**src/rtl/cpu_fetch.sv**
```systemverilog
// Instruction fetch stage: owns the fetch PC, issues credit-limited I-cache
// requests, queues in-order responses for decode and handles back-end redirects.
module cpu_fetch #(
    parameter int              ADDR     = 32,
    parameter int              INST     = 32,
    parameter logic [ADDR-1:0] RESET_PC = '0,
    parameter int              FQ_DEPTH = 4
) (
    input  logic            clk,
    input  logic            reset_,
    output logic            ic_req,
    output logic [ADDR-1:0] ic_addr,
    input  logic            ic_ready,
    input  logic            ic_resp,
    input  logic [INST-1:0] ic_inst,
    input  logic            ic_err,
    input  logic            redirect,
    input  logic [ADDR-1:0] redirect_pc,
    output logic            dec_valid,
    output logic [ADDR-1:0] dec_pc,
    output logic [INST-1:0] dec_inst,
    output logic            dec_fault,
    input  logic            dec_ready
);

    localparam int              PW         = (FQ_DEPTH > 1) ? $clog2(FQ_DEPTH) : 1;
    localparam int              CW         = PW + 1;
    localparam logic [CW-1:0]   DEPTH_C    = CW'(FQ_DEPTH);
    localparam logic [CW-1:0]   CNT_ONE    = CW'(1);
    localparam logic [PW-1:0]   PTR_ONE    = PW'(1);
    localparam logic [ADDR-1:0] PC_STEP    = ADDR'(4);
    localparam logic [ADDR-1:0] RESET_PC_W = {RESET_PC[ADDR-1:2], 2'b00};

    // Architectural state
    logic [ADDR-1:0] pc_reg,      pc_next;
    logic            halt_reg,    halt_next;
    logic [CW-1:0]   outst_reg,   outst_next;
    logic [CW-1:0]   drop_reg,    drop_next;
    logic [CW-1:0]   count_reg,   count_next;
    logic [PW-1:0]   head_reg,    head_next;
    logic [PW-1:0]   tail_reg,    tail_next;
    logic [PW-1:0]   pf_head_reg, pf_head_next;
    logic [PW-1:0]   pf_tail_reg, pf_tail_next;

    // Storage: fetch queue entries and the PC tags of requests still in flight
    logic [ADDR-1:0] q_pc    [FQ_DEPTH];
    logic [INST-1:0] q_inst  [FQ_DEPTH];
    logic            q_fault [FQ_DEPTH];
    logic [ADDR-1:0] pf_pc   [FQ_DEPTH];

    logic            issue;
    logic            take;
    logic            deq;
    logic [CW:0]     credit_used;
    logic            unused_pc_bits;

    assign unused_pc_bits = ^redirect_pc[1:0];

    // Buffered entries plus in-flight requests (stale ones included) may never
    // exceed the queue size, so every response always has room to land.
    assign credit_used = {1'b0, count_reg} + {1'b0, outst_reg};
    assign ic_req      = reset_ && !halt_reg && !redirect && (credit_used < {1'b0, DEPTH_C});
    assign ic_addr     = pc_reg;

    assign issue = ic_req && ic_ready;
    assign take  = ic_resp && !redirect && (drop_reg == '0);
    assign deq   = dec_valid && dec_ready;

    assign dec_valid = (count_reg != '0);
    assign dec_pc    = dec_valid ? q_pc[head_reg]    : '0;
    assign dec_inst  = dec_valid ? q_inst[head_reg]  : '0;
    assign dec_fault = dec_valid ? q_fault[head_reg] : 1'b0;

    always_comb begin
        pc_next      = pc_reg;
        halt_next    = halt_reg;
        outst_next   = outst_reg;
        drop_next    = drop_reg;
        count_next   = count_reg;
        head_next    = head_reg;
        tail_next    = tail_reg;
        pf_head_next = pf_head_reg;
        pf_tail_next = pf_tail_reg;

        unique case ({issue, ic_resp})
            2'b10:   outst_next = outst_reg + CNT_ONE;
            2'b01:   outst_next = outst_reg - CNT_ONE;
            default: outst_next = outst_reg;
        endcase

        if (redirect) begin
            // Everything not yet returned becomes stale; this cycle's response is
            // discarded outright, so it is not counted.
            pc_next      = {redirect_pc[ADDR-1:2], 2'b00};
            halt_next    = 1'b0;
            drop_next    = outst_reg - CW'(ic_resp);
            count_next   = '0;
            head_next    = '0;
            tail_next    = '0;
            pf_head_next = '0;
            pf_tail_next = '0;
        end else begin
            if (issue) begin
                pc_next      = pc_reg + PC_STEP;
                pf_tail_next = pf_tail_reg + PTR_ONE;
            end
            if (ic_resp && (drop_reg != '0)) begin
                drop_next = drop_reg - CNT_ONE;
            end
            if (take) begin
                tail_next    = tail_reg + PTR_ONE;
                pf_head_next = pf_head_reg + PTR_ONE;
                if (ic_err) begin
                    halt_next = 1'b1;
                end
            end
            if (deq) begin
                head_next = head_reg + PTR_ONE;
            end
            unique case ({take, deq})
                2'b10:   count_next = count_reg + CNT_ONE;
                2'b01:   count_next = count_reg - CNT_ONE;
                default: count_next = count_reg;
            endcase
        end
    end

    always_ff @(posedge clk or negedge reset_) begin
        if (!reset_) begin
            pc_reg      <= RESET_PC_W;
            halt_reg    <= 1'b0;
            outst_reg   <= '0;
            drop_reg    <= '0;
            count_reg   <= '0;
            head_reg    <= '0;
            tail_reg    <= '0;
            pf_head_reg <= '0;
            pf_tail_reg <= '0;
        end else begin
            pc_reg      <= pc_next;
            halt_reg    <= halt_next;
            outst_reg   <= outst_next;
            drop_reg    <= drop_next;
            count_reg   <= count_next;
            head_reg    <= head_next;
            tail_reg    <= tail_next;
            pf_head_reg <= pf_head_next;
            pf_tail_reg <= pf_tail_next;
        end
    end

    // Data storage needs no reset: occupancy is tracked by the pointers above.
    always_ff @(posedge clk) begin
        if (issue) begin
            pf_pc[pf_tail_reg] <= pc_reg;
        end
        if (take) begin
            q_pc[tail_reg]    <= pf_pc[pf_head_reg];
            q_inst[tail_reg]  <= ic_inst;
            q_fault[tail_reg] <= ic_err;
        end
    end

    resp_without_request: assert property (@(posedge clk) disable iff (!reset_)
        ic_resp |-> (outst_reg != '0));

    queue_overflow: assert property (@(posedge clk) disable iff (!reset_)
        take |-> (count_reg != DEPTH_C));

endmodule

```
**config.mk**
```make
export PLATFORM = asap7
export DESIGN_NAME = cpu_fetch
export DESIGN_NICKNAME = d
export VERILOG_FILES = /design/src/rtl/cpu_fetch.sv
export SDC_FILE = /design/constraint.sdc
export NUM_CORES = 1
export LEC_CHECK = 0
export ABC_AREA = 1
export BUFFER_PORTS_ARGS = -buffer_cell BUFx4_ASAP7_75t_R
export CELL_PAD_IN_SITES_DETAIL_PLACEMENT = 1
export CELL_PAD_IN_SITES_GLOBAL_PLACEMENT = 2
export CORE_AREA = 1 1 25.7 28.4
export CORNER = WC
export CTS_CLUSTER_DIAMETER = 8
export CTS_CLUSTER_SIZE = 12
export DETAILED_ROUTE_END_ITERATION = 8
export DIE_AREA = 0 0 26.7 29.4
export PLACE_DENSITY_LB_ADDON = 0.1
export SETUP_SLACK_MARGIN = 5.0
export SLEW_MARGIN = 10
export SYNTH_ARGS = -nofsm -noshare
export SYNTH_HDL_FRONTEND = slang
export SYNTH_SLANG_ARGS = --single-unit
```
**constraint.sdc**
```tcl
# times in ps, capacitances in fF
create_clock -name clk -period 960 [get_ports clk]
set_clock_uncertainty 15 [all_clocks]
set_input_delay 48 -clock clk [delete_from_list [all_inputs] [get_ports clk]]
set_output_delay 48 -clock clk [all_outputs]
set_load 2 [all_outputs]
```
==> out/metrics.yaml, run 1 <==
status:
  outcome: "complete, no violations"
synthesis:
  synthSimpleGateAreaFrac_pct: 14.6
  synth_top_area_share_pct: 37.1
  syn_area_per_cell_sq_um: 0.134
  synth_cells: 2191
  synthesis.area_sq_um: 293
  synth_seq_cells: 420
  synth_fa_ha_area_share_pct: 0.0698
  yosysTopAreaCell: "DFFHQNx1"
  ys_top_cells_by_area: "DFFHQNx1 37%, AO21x1 22%, NOR2x1 8.6%, OAI21x1 6.4%, DFFASRHQNx1 6.2%"
  synth_compound_area_share_pct: 33.6
  synth_warnings: 1
  synth_cell_type_count: 40
  synth_comb_area_leader: "compound AO/OA/AOI/OAI gates"
  synth_xor_area_share_pct: 0.822
  seq_area_frac_synth_pct: 43.3
timing:
  finalSetupViolations: 0
  final_hold_viol_count: 0
  slew_headroom_pct: 15.9
  rsz0062_at_grt: "no"
  slew_violations: 0
  tightest_slew_ps: 269
  min_period_over_period_pct: 79.3
  final.setup.tns_ps: 0
  fmax_ghz: 1.31
  period_needed_ps: 761
clocking:
  clkTransAtPathRegs_ps: 17
  cts_max_path_buffers: 3
  cts_tree: "built"
  cts_buffers: 41
  clkLatencyLatePin_ps: 134
  cts.sinks: 420
  htreeDepth: 2
  root_buffer: "BUFx8"
die:
  die_h_um: 29.4
  die_area_sq_um: 785
  fp.dieW_um: 26.7
  start_util_pct: 43.6
  rows: 101
  coreArea_sq_um: 671
  pin_count: 170
layout:
  final_cell_mix: "725 x AO21x1, 372 x DFFHQNx1, 289 x NOR2x1, 205 x BUFx2, 163 x BUFx4"
  largest_register_ffs: 128
  final_area_sq_um: 329
  reg_top3: "q_inst: 128 flops, pf_pc: 120 flops, q_pc: 120 flops"
  fin_nets: 2536
  areaGrowthSynthToFinish_pct: 12.5
  drive_gt1_share_pct: 23.5
  top_register: "q_inst"
  final_common_cell: "AO21x1"
  antennaDiodeCount: 0
grt:
  overflow: 0
  track_usage_pct: 10.1
  grt_pass1_vias: 19800
  grt_pass1_wl_um: 10400
  grt_max_degree: 72
route:
  avgViaCountPerCell: 7.53
  wirelength_um: 6680
  num_vias: 20200
  drc: 0
  drt_iter0_markers: 336
  drtPass1Iterations: 4
  routedWlPerCell_um: 2.49
  ant_nets: 0
worst_setup_path:
  cp.arrival_ps: 698
  critPathKind: "reg2out"
  reg2reg_depth: 10
  cp-start-kind: "flip-flop"
  cp.required_ps: 897
  setup.worst_path.end_class: "output pin"
  worst-path-max-fanout: 71
power:
  powerDensity_nw_per_um2: 5350
  max-vdd-ir-drop_v: 0.00220
  p_leak_nw: 3910
  power.total_mw: 1.76
place:
  hpwl_um: 4110
  place_congestion: 0.540
  placed_cell_area_sq_um: 301
  io_buffer_count: 163
min_path:
  hold_path.class: "in2reg"
  whs_path_depth: 4
job:
  drv_cap: 0
## Yosys cell counts, drive strengths merged
library cell    n
AND2           48
AND3           17
AND4            1
AO21          765
AO22            1
AO31            1
AO32            1
AOI21          91
AOI22           2
BUF           204
DFFASRHQN      48
DFFHQN        372
FA              1
INV            57
NAND2          77
NAND3           9
NOR2          297
NOR3            5
OA21            7
OAI21         161
OR2             1
OR3             6
OR4             1
OR5             1
TIEHI           1
TIELO           1
XNOR2           2
XOR2           13
## critical path: stages, from the launching register on
cell	delay (ps)
DFFASRHQNx1	101
BUFx5	104
BUFx3	149
AO21x1	58
AO21x1	29
AOI21x1	21
BUFx4	57
## cells by family after synthesis
kind of cell / after synthesis
xor+xnor: 15
compound gates: 1029
flops: 420
buf+inv: 261
simple gates: 463
fa+ha+maj: 1
other cells: 2
## routing by layer
layer	wire (um)	GRT usage [%]
M2	2710	23.0
M3	3440	22.3
M4	405	2.18
M5	117	1.48
M6	0	0
M7	0	0
## metrics by stage
stage                     setup WS (ps)  utilization [%]  instances  hold slack (ps)
after floorplan                     421                -       2241             4.75
final                               199             49.0       2678             7.67
after detailed placement            293             44.9       2437             70.7
after CTS                           192             49.0       2672          0.00767
after global routing                168             49.0       2678            0.404
after global placement              305             44.9       2437             70.7
## repair_timing
action | CTS | global route
hold buffers | 180 | 6
hold endpoints to repair | 217 | 10
setup buffers | 0 | 0
## worst paths after layout
kind	start	to	slack (ps)
min reg2reg	pf_pc[3][29]$_DFFE_PP_	pf_pc[3][29]$_DFFE_PP_	78
max reg2reg	count_reg[0]$_DFFE_PN0P_	count_reg[2]$_DFFE_PN0P_	301
max	head_reg[0]$_DFFE_PN0P_	dec_pc[31]	199
min	ic_inst[22]	q_inst[0][22]$_DFFE_PP_	8
max in group asynchronous	reset_	ic_addr[26]$_DFFE_PN0P_	855
min in group asynchronous	reset_	outst_reg[1]$_DFFE_PN0P_	11
## area by class of cell
cell class              count  area, sq um
flip-flops and latches    420          127
well taps                 202         5.89
inverters                  57         2.78
tie cells                  52         2.27
clock buffers              52         13.8
clock inverters             3        0.292
repair buffers            384         33.6
fillers                  4364          342
multi-input cells        1508          144
## power breakdown
group / internal (mW) / switching (mW)
sequential: 0.601 / 0.0819
clock: 0.235 / 0.155
combinational: 0.352 / 0.331
total: 1.19 / 0.568
Power figures use the tool's default switching activity.
==> run 2: changes to the inputs <==
--- a/config.mk
+++ b/config.mk
@@ -5,16 +5,16 @@
 export SDC_FILE = /design/constraint.sdc
 export NUM_CORES = 1
 export LEC_CHECK = 0
-export ABC_AREA = 1
+export ABC_AREA = 0
 export BUFFER_PORTS_ARGS = -buffer_cell BUFx4_ASAP7_75t_R
 export CELL_PAD_IN_SITES_DETAIL_PLACEMENT = 1
 export CELL_PAD_IN_SITES_GLOBAL_PLACEMENT = 2
-export CORE_AREA = 1 1 25.7 28.4
+export CORE_AREA = 1 1 28.3 31.2
 export CORNER = WC
 export CTS_CLUSTER_DIAMETER = 8
 export CTS_CLUSTER_SIZE = 12
 export DETAILED_ROUTE_END_ITERATION = 8
-export DIE_AREA = 0 0 26.7 29.4
+export DIE_AREA = 0 0 29.3 32.2
 export PLACE_DENSITY_LB_ADDON = 0.1
 export SETUP_SLACK_MARGIN = 5.0
 export SLEW_MARGIN = 10
==> constraint.sdc (replaced) <==
# times in ps, capacitances in fF
create_clock -name clk -period 684 [get_ports clk]
set_clock_uncertainty 15 [all_clocks]
set_input_delay 34.2 -clock clk [delete_from_list [all_inputs] [get_ports clk]]
set_output_delay 34.2 -clock clk [all_outputs]
set_load 2 [all_outputs]
==> out/metrics.yaml, run 2 <==
status:
  outcome: "complete, no violations"
worst_setup_path:
  r2r_start: "ic_addr[6]$_DFFE_PN0P_"
  cp.required_ps: 788  # -109 ps
  cp_num_buf_inv: 1  # -2
  crit_chain: "OR5x1 -> OR3x1 -> OR4x1 -> AND2x2 -> AO222x2 -> BUFx2"
  crit_slowest_cell: "DFFASRHQNx1"
  cp-start-kind: "flip-flop"
  crit_start: "ic_addr[6]$_DFFE_PN0P_"
  critical_path.max_stage_delay_ps: 120  # -29 ps
  setup.worst_path.end_class: "flip-flop"
  worst-path-max-fanout: 11  # -85%
  critPathKind: "reg2reg"
  cp.arrival_ps: 709  # +10 ps
  crit_family: "simple AND/OR/NAND/NOR gates"
timing:
  final.setup.tns_ps: 0  # unchanged
  setup_slack_ps: 79.0  # -120 ps
  slew_violations: 0  # unchanged
  whs_ps: 10.3  # +2.66 ps
  period_needed_ps: 605
  final_hold_viol_count: 0  # unchanged
  rsz0062_at_grt: "no"
  fmax_ghz: 1.65
  finalSetupViolations: 0  # unchanged
  min_period_over_period_pct: 88.5
  tightest_slew_ps: 242  # -27.6 ps
  slew_headroom_pct: 24.5  # +8.6 points
die:
  die_area_sq_um: 943  # +20%
  die_h_um: 32.2  # +9.5%
  start_util_pct: 35.6  # -8.0 points
  fp.dieW_um: 29.3  # +9.7%
  coreArea_sq_um: 817  # +22%
  rows: 111  # +9.9%
  pin_count: 170  # unchanged
synthesis:
  yosysTopAreaCell: "DFFHQNx1"
  seq_area_frac_synth_pct: 43.5  # +0.24 points
  ys_top_cells_by_area: "DFFHQNx1 37%, OA21x2 12%, NAND2x1 10%, OA211x2 6.5%, DFFASRHQNx1 6.3%"
  syn_area_per_cell_sq_um: 0.127  # -4.8%
  ys.flop_type: "DFFHQNx1"
  ys_top_cells_by_count: "372 x DFFHQNx1, 349 x NAND2x1, 342 x OA21x2, 245 x INVx1, 195 x AO21x1"
  yosysMostFrequentCell: "DFFHQNx1"
  synth_seq_cells: 420  # unchanged
  async_reset_ff_share_pct: 11.4  # unchanged
  synth_top_area_share_pct: 37.3  # +0.20 points
  synth_cell_type_count: 37  # -7.5%
  synthesis.area_sq_um: 291  # -0.54%
  synth_cells: 2288  # +4.4%
  synth_warnings: 1  # unchanged
layout:
  largest_register_ffs: 128  # unchanged
  fin_nets: 2732  # +7.7%
  drive_gt1_share_pct: 45.9  # +22 points
  reg_top3: "q_inst: 128 flops, pf_pc: 120 flops, q_pc: 120 flops"
  areaGrowthSynthToFinish_pct: 17.8
  top_register: "q_inst"
  final_cell_mix: "372 x DFFHQNx1, 349 x NAND2x1, 342 x OA21x2, 272 x BUFx2, 245 x INVx1"
  fill_cells: 5165  # +18%
  antennaDiodeCount: 0  # unchanged
  final_common_cell: "DFFHQNx1"
power:
  p_leak_nw: 4550  # +16%
  powerDensity_nw_per_um2: 7220  # +35%
  max-vdd-ir-drop_v: 0.00373  # +69%
place:
  dp_slack_ps: 110  # -184 ps
  place_congestion: 0.529  # -2.1%
  hpwl_um: 4530  # +10%
  io_buffer_count: 163  # unchanged
grt:
  track_usage_pct: 9.17  # -0.98 points
  grt_pass1_wl_um: 11100  # +6.8%
  grt_max_degree: 66  # -8.3%
  overflow: 0  # unchanged
  grt_pass1_vias: 20400  # +3.0%
route:
  routedWlPerCell_um: 2.46  # -1.5%
  avgViaCountPerCell: 7.04  # -6.5%
  wirelength_um: 7260  # +8.7%
  drt_iter0_markers: 276  # -18%
  num_vias: 20800  # +3.1%
  ant_nets: 0  # unchanged
  drc: 0  # unchanged
  drtPass1Iterations: 4  # unchanged
clocking:
  root_buffer: "BUFx8"
  clkTransAtPathRegs_ps: 18  # about the same
  cts_tree: "built"
  cts.sinks: 420  # unchanged
  cts_buffers: 42  # +2.4%
  cts_max_path_buffers: 3  # unchanged
  htreeDepth: 2  # unchanged
  clkLatencyLatePin_ps: 135  # about the same
min_path:
  hold_path.class: "in2async"
job:
  drv_cap: 0  # unchanged
==> run 2: what timing repair did <==
action / 4_1_cts / 5_1_grt
hold buffers: 239 / 0
hold endpoints to repair: 219 / 0
setup buffers: 0 / 2
endpoints found under the setup margin: 0 / 13
gates resized for setup: 0 / 0
==> run 2: cells by family after synthesis <==
family	Yosys count	share of synthesized area, %
other	2	0.0301
and+or+nand+nor	683	20.9
AOI/OAI and AO/OA	737	26.2
adders and majority gates	1	0.0701
DFF	420	43.5
xor gates and xnor gates	16	0.882
buffers and inverters	429	8.38
==> run 2: path summary, 6_finish.rpt <==
kind | to | slack [ps] | cells past startpoint
max | ic_addr[28]$_DFFE_PN0P_ | 79 | 6
min | drop_reg[0]$_DFFE_PN0P_ | 10 | 5
max reg2reg | ic_addr[28]$_DFFE_PN0P_ | 79 | 6
min reg2reg | q_inst[3][10]$_DFFE_PP_ | 82 | 2
max in group asynchronous | ic_addr[26]$_DFFE_PN0P_ | 580 | 5
min in group clk | ic_addr[19]$_DFFE_PN0P_ | 16 | 5
==> run 2: worst register-to-register path, stage by stage (launching register included) <==
cell	delay [ps]
DFFASRHQNx1	120
OR5x1	120
OR3x1	112
OR4x1	91
AND2x2	38
AO222x2	63
BUFx2	31
==> run 2: power by group <==
part	internal, mW	switching [mW]
Clock	0.355	0.225
Sequential	0.805	0.101
Combinational	0.571	0.415
Total	1.73	0.741
==> run 2: area by class of cell <==
cell class                 count  area, sq um  share of cell area [%]
multi-input combinational   1437          140                    40.8
sequential                   420          127                    37.0
timing repair buffer         462         40.0                    11.7
clock buffer                  57         14.9                    4.34
inverter                     245         10.7                    3.13
tap                          278         8.11                    2.36
tie                           52         2.27                   0.663
clock inverter                 3        0.262                  0.0766
==> run 2: metal layers <==
metal  global-route usage, %  wire length (um)  up-vias
M6                         0                 0        0
M7                         0                 0        -
M4                      1.73               339      145
M3                      19.1              3540      583
M5                      1.39               144        0
M1                         -                 -     8223
M2                      22.1              3230    11800
==> run 2: metrics by stage <==
stage | power, mW | std cells | cell area (sq um) | util, %
after floorplan | 1.63 | 2338 | 293 | -
after global placement | 1.87 | 2653 | 310 | 37.9
after detailed placement | 1.88 | 2653 | 310 | 37.9
after CTS | 2.50 | 2952 | 343 | 41.9
after global routing | 2.57 | 2954 | 343 | 41.9
final | 2.48 | 2954 | 343 | 41.9
==> run 3: changes to the inputs <==
--- a/config.mk
+++ b/config.mk
@@ -9,12 +9,12 @@
 export BUFFER_PORTS_ARGS = -buffer_cell BUFx4_ASAP7_75t_R
 export CELL_PAD_IN_SITES_DETAIL_PLACEMENT = 1
 export CELL_PAD_IN_SITES_GLOBAL_PLACEMENT = 2
-export CORE_AREA = 1 1 28.3 31.2
+export CORE_AREA = 1 1 29.6 29.8
 export CORNER = WC
 export CTS_CLUSTER_DIAMETER = 8
-export CTS_CLUSTER_SIZE = 12
+export CTS_CLUSTER_SIZE = 25
 export DETAILED_ROUTE_END_ITERATION = 8
-export DIE_AREA = 0 0 29.3 32.2
+export DIE_AREA = 0 0 30.6 30.8
 export PLACE_DENSITY_LB_ADDON = 0.1
 export SETUP_SLACK_MARGIN = 5.0
 export SLEW_MARGIN = 10
==> out/metrics.yaml, run 3 (synthesized netlist as in run 2, its figures left out) <==
layout:
  top_register: "q_inst"
  fill_cells: 5072  # -1.8%
  areaGrowthSynthToFinish_pct: 18.2
  final_cell_mix: "372 x DFFHQNx1, 349 x NAND2x1, 342 x OA21x2, 254 x BUFx2, 243 x INVx1"
  final-instance-count-excl-fill: 2936  # -0.61%
  final_common_cell: "DFFHQNx1"
  antennaDiodeCount: 0  # unchanged
  drive_gt1_share_pct: 45.8  # -0.047 points
  fin_nets: 2713  # -0.70%
  largest_register_ffs: 128  # unchanged
  reg_top3: "q_inst: 128 flops, pf_pc: 120 flops, q_pc: 120 flops"
route:
  wl_m3_um: 3470  # -2.2%
  avgViaCountPerCell: 7.13  # +1.3%
  drt-m2-wl_um: 3220  # -0.43%
  routedWlPerCell_um: 2.47  # +0.61%
  num_vias: 20900  # +0.67%
  drc: 0  # unchanged
  ant_nets: 0  # unchanged
  route.m4.wl_um: 426  # +26%
  drt_iter0_markers: 448  # +62%
  wirelength_um: 7260  # unchanged
  drtPass1Iterations: 3  # -1
clocking:
  cts.sinks: 420  # unchanged
  cts_tree: "built"
  clkLatencyLatePin_ps: 133  # about the same
  root_buffer: "BUFx8"
  htreeDepth: 2  # unchanged
  cts_max_path_buffers: 3  # unchanged
  cts_buffers: 38  # -9.5%
  clkTransAtPathRegs_ps: 21  # +3 ps
job:
  drv_cap: 0  # unchanged
die:
  start_util_pct: 35.6  # about the same
  coreArea_sq_um: 818  # about the same
  pin_count: 170  # unchanged
  rows: 106  # -4.5%
  die_h_um: 30.8  # -4.3%
  die_area_sq_um: 942  # -0.10%
  fp.dieW_um: 30.6  # +4.4%
timing:
  finalSetupViolations: 0  # unchanged
  slew_violations: 0  # unchanged
  whs_ps: 8.07  # -2.26 ps
  final_hold_viol_count: 0  # unchanged
  slew_headroom_pct: 22.5  # -1.9 points
  tightest_slew_ps: 248  # +6.23 ps
  min_period_over_period_pct: 90.9  # +2.4 points
  final.setup.tns_ps: 0  # unchanged
  fmax_ghz: 1.61  # -2.7%
  rsz0062_at_grt: "no"
  period_needed_ps: 622  # +16.5 ps
min_path:
  hold_path.class: "in2reg"
  hp-start: "ic_err"
grt:
  track_usage_pct: 9.15  # -0.014 points
  grt_pass1_vias: 20000  # -2.0%
  grt_pass1_wl_um: 11100  # -0.14%
  grt_max_degree: 85  # +29%
  overflow: 0  # unchanged
worst_setup_path:
  r2r_end: "ic_addr[23]$_DFFE_PN0P_"
  cp_num_buf_inv: 3  # +2
  crit_chain: "BUFx6f -> BUFx6f -> NAND2x1 -> OA211x2 -> OA21x2 -> BUFx4"
  path_common_cell: "BUFx6f"
  r2r_start: "count_reg[1]$_DFFE_PN0P_"
  cp-start-kind: "flip-flop"
  crit_slowest_cell: "DFFASRHQNx1"
  cp-endpoint: "dec_inst[8]"
  cp.required_ps: 635  # -153 ps
  crit_start: "head_reg[1]$_DFFE_PN0P_"
  worst-r2r-setup-slack_ps: 85  # +6 ps
  worst-path-max-fanout: 84  # +73
  setup.worst_path.end_class: "output pin"
  reg2reg_depth: 7  # +1
  critical_path.max_stage_delay_ps: 95  # -25 ps
  cp.depth: 6  # unchanged
  cp.arrival_ps: 572  # -136 ps
  crit_family: "buffers and inverters"
  critPathKind: "reg2out"
place:
  place_congestion: 0.532  # +0.47%
  dp_cells: 2632  # -0.79%
  io_buffer_count: 163  # unchanged
  hpwl_um: 4530  # about the same
power:
  p_leak_nw: 4540  # -0.26%
  max-vdd-ir-drop_v: 0.00245  # -34%
  powerDensity_nw_per_um2: 7200  # -0.27%
status:
  outcome: "complete, no violations"
run 3: timing repair:
action                                 CTS  global route
gates resized for setup                  1             0
setup endpoints to repair               52             0
setup buffers                            1             0
hold buffers                           230             2
endpoints found under the hold margin  192             2
run 3: layer usage:
| layer | vias to the layer above | share of wire [%] | GRT usage, % |
|---|---|---|---|
| M7 | - | 0 | 0 |
| M5 | 0 | 2.1 | 1.49 |
| M6 | 0 | 0 | 0 |
| M3 | 737 | 48 | 18.7 |
| M4 | 147 | 5.9 | 1.98 |
| M1 | 8198 | - | - |
| M2 | 11800 | 44 | 22.4 |
run 3: how the worst min path moves through the flow:
stage	to	slack (ps)	depth (start not counted)
final	q_fault[0]$_DFFE_PP_	8	4
after global routing	ic_addr[21]$_DFFE_PN0P_	0.04	5
after CTS	ic_addr[14]$_DFFE_PN0P_	0.04	5
after detailed placement	drop_reg[0]$_DFFE_PN0P_	43	1
after global placement	drop_reg[0]$_DFFE_PN0P_	43	1
after floorplan	count_reg[0]$_DFFE_PN0P_	-9	0
run 3: power by group:
group | leakage [nW] | internal (mW) | switching [mW]
registers | 1210 | 0.803 | 0.102
logic | 3000 | 0.569 | 0.412
clock network | 323 | 0.332 | 0.255
run 3: tightest hold or removal path: stages:
cell and delay (ps):
BUFx2 23, BUFx4 39, BUFx2 40, AO21x1 36
run 3: through the flow:
step / setup WS, ps / power, mW / instance area [sq um] / util, %
floorplan: 178 / 1.63 / 293 / -
global placement: 110 / 1.87 / 309 / 37.8
detailed placement: 112 / 1.88 / 309 / 37.8
CTS: 60.6 / 2.50 / 343 / 42.0
global route: 34.7 / 2.57 / 344 / 42.1
finish: 62.5 / 2.48 / 344 / 42.1
run 3: final cells by class:
class / instances / area, sq um / share of cell area [%]
Clock buffer: 49 / 13.2 / 3.83
Clock inverter: 20 / 4.29 / 1.25
Inverter: 245 / 10.8 / 3.13
Multi-Input combinational cell: 1437 / 140 / 40.7
Sequential cell: 420 / 127 / 36.8
Tap cell: 266 / 7.76 / 2.26
Tie cell: 52 / 2.27 / 0.661
Timing Repair Buffer: 447 / 39.1 / 11.4
